## src/rtl/func_sweep_checker_settle_timer.sv

```systemverilog
// Settle down-counter: reloads while not settling, then counts to zero and
// flags expiry in the last settle cycle.
module settle_timer (
  input  logic       clk,
  input  logic       rst,
  input  logic       load,
  input  logic       en,
  input  logic [3:0] count,
  output logic       expired
);

  logic [3:0] cnt;

  always_ff @(posedge clk) begin
    if (rst)
      cnt <= 4'd0;
    else if (load)
      cnt <= count;
    else if (en && cnt != 4'd0)
      cnt <= cnt - 4'd1;
  end

  assign expired = en & ~load & (cnt == 4'd0);

endmodule

```

## config.mk

```make
export PLATFORM = ihp-sg13g2
export DESIGN_NAME = settle_timer
export DESIGN_NICKNAME = d
export VERILOG_FILES = /design/src/rtl/func_sweep_checker_settle_timer.sv
export SDC_FILE = /design/constraint.sdc
export NUM_CORES = 1
export LEC_CHECK = 0
export BUFFER_PORTS_ARGS = -buffer_cell sg13g2_buf_2
export CAP_MARGIN = 20
export CORE_AREA = 35 35 98 101
export DETAILED_ROUTE_END_ITERATION = 6
export DIE_AREA = 0 0 133 136
export PLACE_DENSITY_LB_ADDON = 0.08
export RECOVER_POWER = 50
export SLEW_MARGIN = 20
export SYNTH_ARGS = -nofsm -noshare
export SYNTH_HDL_FRONTEND = slang
export SYNTH_SLANG_ARGS = --single-unit
```

## constraint.sdc

```tcl
create_clock -name clk -period 0.8 [get_ports clk]
set_input_delay 0.12 -clock clk [delete_from_list [all_inputs] [get_ports clk]]
set_output_delay 0.12 -clock clk [all_outputs]
set_load 0.05 [all_outputs]
```

Word level (Yosys, flattened, before mapping)
Cells that the tools add are included.

storage, ports and cells
  register bits after elaboration = 4
  bits of input ports = 8
  output and inout port bits = 1
  word-level logic and storage cells = 11

cells by class
  add/subtract/negate cells = 1
  mux-type cells = 2
  bitwise gates (word level) = 3
  reductions and logical operators = 4

operators by type and width
  cell                                                                 count
  4-bit two-way mux                                                    2
  4-bit logical NOT                                                    1
  4-bit nonzero test                                                   1
  4-bit by 1-bit subtractor with 4-bit output (second input constant)  1
  1-bit AND                                                            2
  2-bit nonzero test                                                   1
  1-bit logical AND                                                    1
  1-bit NOT                                                            1

Depth between registers and ports, before layout
Gate-level depths: netlist of the first run.

  word-level depth = 4
  gate-level depth with buffers = 4

Least setup slack after synthesis of the first run
Ideal clock, no wire load.

  path kind = reg2out
  start = reg cnt[0]
  end = out expired
  arrival = 0.985 ns
  path slack = -0.305 ns
  cell stages (with the launch flop) = 3
  path buffers = 0
  path through = dfrbpq_1 -> nand2b_1 -> nor4_1

between the ends
  word-level cells in the longest chain between the ends = 2

RTL lines
  item                    RTL line  RTL
  from (decl)             12        logic [3:0] cnt;
  from (signal assigned)  18        cnt <= count;
  from (signal assigned)  20        cnt <= cnt - 4'd1;
  4-bit logical NOT       23        assign expired = en & ~load & (cnt == 4'd0);
  1-bit AND               23
  to (decl)               9         output logic expired

No other way between the ends.

Final worst setup path of the first run
Ends and elaborated chain as after synthesis.

==> results.md, run 1 <==
- Status: finished, violations left
- Violated checks: setup timing
- Endpoint of the lowest-slack register-to-register path: cnt[3]
- Routed wl Metal4: 43 um
- Number of hold violations in the final report: 0
- Critical hold path startpoint: rst
- Number of global-route vias before repair: 249
- Clock tree from TritonCTS: done
- Worst Setup End Kind: output pin
- Antenna violations before repair: 0
- Tap Cells: 0
- Relative contribution of the clock network to total power: 25.2%
- Combined area of all synthesized cells: 466 um2
- Detailed-routing wirelength on Metal2: 744 um
- Clock-pin slew of the registers on the worst-case setup and hold paths: 30 ps
- Antenna-violating nets left: 0
- IO Pins: 9
- Part of the Yosys area used for sequential elements: 42.0%
- Buffer type at the clock tree root: sg13g2_buf_2
- Share of cells above drive strength 1: 32.0%
- Total wire length: 1200 um
- Number of pins exceeding their max-slew limit in the final report: 0
- Post-place setup slack: 53.7 ps
- Arrival time of data at the critical path endpoint: 710 ps
- Fraction of post-synthesis cell area in the top cell type by area: 42.0%
- Largest register by flop count: cnt
- End-of-flow core utilization: 16.9%
- Die Span X: 133 um
- Yosys warning count: 1
- Leak: 196 nW
- Number of flip-flops in the largest register: 4
- Cell type with the highest aggregate area in the netlist: sg13g2_dfrbpq_1
- Final Critical Period: 834 ps
- Setup clock skew after layout: 5.59 ps
- Syn Area/Cell: 15.0 um2
- Count of routing violations after the opening detailed-route iteration: 7
- Final GP Congestion: 0.453
- Maximum capacitance violations: 0
- Regs by FF count: cnt: 4 flops
- Setup slack, reg-to-reg: 10 ps
- Post-synthesis register bit count: 4
- Area enclosed by the die boundary: 18100 um2
- Final-stage net count: 60
- Wire length of the first global-routing pass: 1760 um
- Worst rel slew slack: 94.6%
- Internal power component: 0.404 mW
- Cts bufs inserted: 3
- Overflow left after global routing: 0
- Residual DRC: 0
- Maximum number of pins on one net before global-route repair: 9
- Diode count: 0
- Tot GR Track Use: 1.01%
- Worst IR Drop VDD: 0.00743 V
- Buffers added on ports: 8
- Unrepaired setup endpoints after global routing: true
- Pwr dens: 784 nW/um2
- Distinct cell type count after synthesis: 14
- Total via count in the routed design: 251
- Initial standard-cell utilization of the core: 12.3%
- Critical path fanouts, max: 3
- Sink Count: 4
- End point of the critical path: expired
- Routed Metal3 length: 411 um
- Routed wirelength normalized by instance count: 24.0 um
- Actual transition at the worst max-transition pin: 135 ps
- Sequential cell fraction of total power: 58.9%
- Fillers: 299
- Max-fanout violation count: 0
- Vert. Die Dim: 136 um
- Net Sw Power: 0.0997 mW
- Number of setup violations in the final report: 1
- Area of the core: 3800 um2
- Sw Share: 19.8%
- Setup TNS: -34.2 ps
- Source-to-sink clock delay at the later pin of the worst-skew pair: 140 ps
- Top achievable clock speed: 1200 MHz
- Detailed-router iteration count before antenna repair: 3
- Worst Path Required: 680 ps
- Via density: 5.02
- Source of the critical timing path: cnt[0]
- Number of buffers on the longest clock path: 2
- Biggest area contributors in the synthesized netlist: sg13g2_dfrbpq_1, sg13g2_nor4_1, sg13g2_a221oi_1
- Clock H-tree levels: 1
- Logic pwr share: 15.9%
- Final period util: 104%
- Gate count after technology mapping: 31
- Path type of the worst min-delay path: in2reg
- R2R depth: 5
- Row count: 16
- Critical register-to-register path startpoint: cnt[0]
- Startpoint Class: flip-flop
- Hold buffers post-CTS: 0
- Sum of internal, switching and leakage power: 0.504 mW
- HPWL after detailed placement: 1030 um
- Synth-to-Final Area Change: 37.7%
- Crit path setup slack, layout: -34.2 ps
- Path type of the worst setup path: reg2out
## cell families (layout without fill, tap and decap cells)
| group | Yosys count | count (layout) | share of synthesized area [%] |
|---|---|---|---|
| and+or+nand+nor | 14 | 14 | 30.7 |
| AOI/OAI and AO/OA | 7 | 7 | 16.0 |
| buffers and inverters | 5 | 21 | 9.73 |
| DFF | 4 | 4 | 42.0 |
| other | 1 | 4 | 1.56 |
## power groups by stage
stage          sequential, mW  clock, mW  combinational, mW
4_1_cts                 0.296      0.131             0.0789
6_report                0.297      0.127             0.0799
2_1_floorplan           0.295          0             0.0470
3_5_place_dp            0.298          0             0.0672
3_3_place_gp            0.298          0             0.0668
5_1_grt                 0.298      0.142             0.0879
## cell type report
class                      instances  area (um2)  area share (%)
tie                                4        29.0            4.52
sequential                         4         200            31.1
clock buffer                       3        27.2            4.24
multi-input combinational         21         234            36.4
timing repair buffer              14         131            20.3
inverter                           4        21.8            3.39
## routing by layer
metal | track usage, % | share of wire [%] | up-vias
Metal1 | - | - | 145
Metal2 | 2.92 | 62 | 96
Metal5 | 0 | 0 | -
Metal4 | 0 | 3.6 | 0
Metal3 | 1.33 | 34 | 10
## worst min-delay path by stage
stage / cells past startpoint / end
after detailed placement: 2 / cnt[0]
after floorplan: 1 / cnt[0]
final: 2 / cnt[0]
after global routing: 2 / cnt[0]
after CTS: 2 / cnt[0]
after global placement: 2 / cnt[0]
## Yosys cell counts (all sizes together)
cell type,n
a21oi,3
tiehi,1
nand3b,2
a221oi,2
nor3,1
nor4,3
buf,1
o21ai,2
nor2b,4
or2,2
inv,4
dfrbpq,4
nand2b,2
## metrics by stage
step           hold WS [ps]  area [um2]  instances
2_1_floorplan           176         499         34
3_3_place_gp            287         562         43
3_5_place_dp            286         562         43
4_1_cts                 141         635         50
5_1_grt                 143         642         50
6_report                140         642         50
## worst max-delay path, stage by stage (launching register included)
cell             delay, ps
sg13g2_dfrbpq_2        190
sg13g2_nand2b_2        110
sg13g2_nor4_2          150
sg13g2_buf_8           130
## repair_timing
item | 4_1_cts | 5_1_grt
gates resized for setup | 3 | 2
cloned | 0 | 0
pin swaps | 3 | 1
setup buffers | 4 | 0
setup endpoints to repair | 1 | 4
## cell usage in the layout, fill, tap and decap left out, drive strengths merged
cell type	count
nor3	1
inv	4
a221oi	2
nor4	3
dfrbpq	4
or2	2
o21ai	2
buf	17
nand2b	2
a21oi	3
tiehi	4
nand3b	2
nor2b	4
No activity file was read; power rests on OpenSTA's default activity.
==> run 2: changes to the inputs <==
--- a/config.mk
+++ b/config.mk
@@ -7,11 +7,14 @@
 export LEC_CHECK = 0
 export BUFFER_PORTS_ARGS = -buffer_cell sg13g2_buf_2
 export CAP_MARGIN = 20
+export CELL_PAD_IN_SITES_DETAIL_PLACEMENT = 1
+export CELL_PAD_IN_SITES_GLOBAL_PLACEMENT = 1
 export CORE_AREA = 35 35 98 101
 export DETAILED_ROUTE_END_ITERATION = 6
 export DIE_AREA = 0 0 133 136
 export PLACE_DENSITY_LB_ADDON = 0.08
 export RECOVER_POWER = 50
+export SETUP_SLACK_MARGIN = 0.2
 export SLEW_MARGIN = 20
 export SYNTH_ARGS = -nofsm -noshare
 export SYNTH_HDL_FRONTEND = slang
==> run 2 against run 1 <==
Compared with the run above:
- the flow still finishes with violations (setup timing)
- critical endpoint unchanged
- largest cell class unchanged
- utilization up 1.5 points
- highest routed layer is now Metal3
- count of clock-buffer cells in the layout unchanged
- via count up 4.8%
- worst setup slack worse by 4.9 ps
- fmax down 0.58%
- flip-flop and latch count unchanged
- hold slack better by 14 ps
- non-clock buffer count up 2
- critical path depth unchanged
- final cell count up 4.0%
- total power up 4.1%
- critical path type unchanged
- register-to-register slack worse by 20 ps
==> results.md, run 2 (synthesis results as in run 1) <==
- Sequential standard cell area: 201 um2
- Buffers added on ports: 8
- Antenna-violating nets left: 0
- Sequential cell fraction of total power: 57.0%
- Arrival time of data at the critical path endpoint: 720 ps
- Fillers: 308
- Number of buffers on the longest clock path: 2
- Tap Cells: 0
- Buffer type at the clock tree root: sg13g2_buf_2
- Routed Metal3 length: 714 um
- Vert. Die Dim: 136 um
- Setup slack, reg-to-reg: -10 ps
- Overflow left after global routing: 0
- Routed wl Metal4: 0 um
- Path type of the worst setup path: reg2out
- Number of hold violations in the final report: 0
- Final-stage net count: 62
- Placed cell count: 44
- Routed wirelength normalized by instance count: 28.5 um
- Worst Path Required: 680 ps
- HPWL after detailed placement: 1130 um
- Regs by FF count: cnt: 4 flops
- Logic pwr share: 18.9%
- Worst rel slew slack: 94.3%
- Diode count: 0
- Most frequent cells in the layout: sg13g2_buf_2, sg13g2_buf_1, sg13g2_inv_1, sg13g2_tiehi
- Post-Layout Cell Count: 52
- Sink Count: 4
- Pwr dens: 751 nW/um2
- Setup clock skew after layout: 3.19 ps
- Synth-to-Final Area Change: 49.8%
- Clock-pin slew of the registers on the worst-case setup and hold paths: 30 ps
- Tot GR Track Use: 1.23%
- IO Pins: 9
- Top achievable clock speed: 1190 MHz
- Cts bufs inserted: 3
- Antenna violations before repair: 0
- Total via count in the routed design: 263
- Critical path fanouts, max: 2
- Combined area of the multi-input logic cells: 256 um2
- Setup TNS: -46.9 ps
- Via density: 5.06
- Final GP Congestion: 0.469
- Leak: 190 nW
- Wire length of the first global-routing pass: 2150 um
- Number of flip-flops in the largest register: 4
- Initial standard-cell utilization of the core: 12.3%
- Violated checks: setup timing
- Residual DRC: 0
- Worst Setup End Kind: output pin
- Area enclosed by the die boundary: 18100 um2
- Total wire length: 1480 um
- Largest register by flop count: cnt
- Area of the core: 3800 um2
- Detailed-routing wirelength on Metal2: 769 um
- Most common cell after layout, fill and taps aside: sg13g2_buf_2
- Count of routing violations after the opening detailed-route iteration: 7
- Crit path setup slack, layout: -39.1 ps
- Path type of the worst min-delay path: in2reg
- Net Sw Power: 0.109 mW
- Actual transition at the worst max-transition pin: 142 ps
- Number of pins exceeding their max-slew limit in the final report: 0
- Maximum number of pins on one net before global-route repair: 8
- Final Critical Period: 839 ps
- Unrepaired setup endpoints after global routing: true
- Number of setup violations in the final report: 2
- Sw Share: 20.7%
- Row count: 16
- Die Span X: 133 um
- Max-fanout violation count: 0
- Clock tree from TritonCTS: done
- Internal power component: 0.416 mW
- Startpoint Class: flip-flop
- Share of cells above drive strength 1: 42.3%
- Maximum capacitance violations: 0
- Final period util: 105%
- Number of global-route vias before repair: 325
- Source-to-sink clock delay at the later pin of the worst-skew pair: 140 ps
- Relative contribution of the clock network to total power: 24.2%
- Status: finished, violations left
- Detailed-router iteration count before antenna repair: 2
- Clock H-tree levels: 1
- Worst IR Drop VDD: 0.00149 V
[run 2: cell types whose count changed in the layout (fill, tap and decap cells not counted), sizes merged]
cell,previous run,this run
buf,17,19
[run 2: worst max-delay path: stages, from the launching register on]
cell and delay, ps:
sg13g2_dfrbpq_2 180, sg13g2_nand2b_2 110, sg13g2_nor4_2 150, sg13g2_buf_8 130
[run 2: path summary, 6_finish.rpt]
kind                  from      end  depth (start not counted)
hold / removal    count[3]   cnt[3]                          3
setup / recovery    cnt[0]  expired                          3
hold reg to reg     cnt[1]   cnt[1]                          2
setup reg to reg    cnt[0]   cnt[3]                          6
[run 2: through the flow]
step	total power, mW	utilization (%)	area, um2	hold slack [ps]	worst slack, ps
after detailed placement	0.370	15.0	570	295	38.4
after CTS	0.518	17.7	675	147	-67.5
final	0.524	18.4	699	153	-39.1
after global routing	0.553	18.4	699	146	-76.5
after floorplan	0.342	-	499	176	-29.3
after global placement	0.367	15.0	570	294	63.9
[run 2: area by class of cell]
cell class                 count  share of cell area (%)
multi-input combinational     21                    36.6
sequential                     4                    28.8
timing repair buffer          16                    23.4
tie                            4                    4.16
clock buffer                   3                    3.90
inverter                       4                    3.12
[run 2: what timing repair did]
| item | 4_1_cts | 5_1_grt |
|---|---|---|
| setup endpoints to repair | 5 | 5 |
| gates resized for setup | 8 | 4 |
| hold buffers | 0 | 0 |
| endpoints found under the hold margin | 0 | 0 |
| pin swaps | 4 | 3 |
| setup buffers | 5 | 0 |
[run 2: routing by layer]
layer,global-route usage [%],share of wire [%]
Metal5,0,0
Metal4,0,0
Metal3,2.31,48
Metal2,2.66,52
[run 2: power by group through the flow]
stage,Sequential [mW],Clock (mW),Combinational [mW]
final,0.299,0.127,0.0989
after global routing,0.300,0.145,0.108
after CTS,0.296,0.130,0.0909
after detailed placement,0.297,0,0.0728
after global placement,0.297,0,0.0698
after floorplan,0.295,0,0.0470
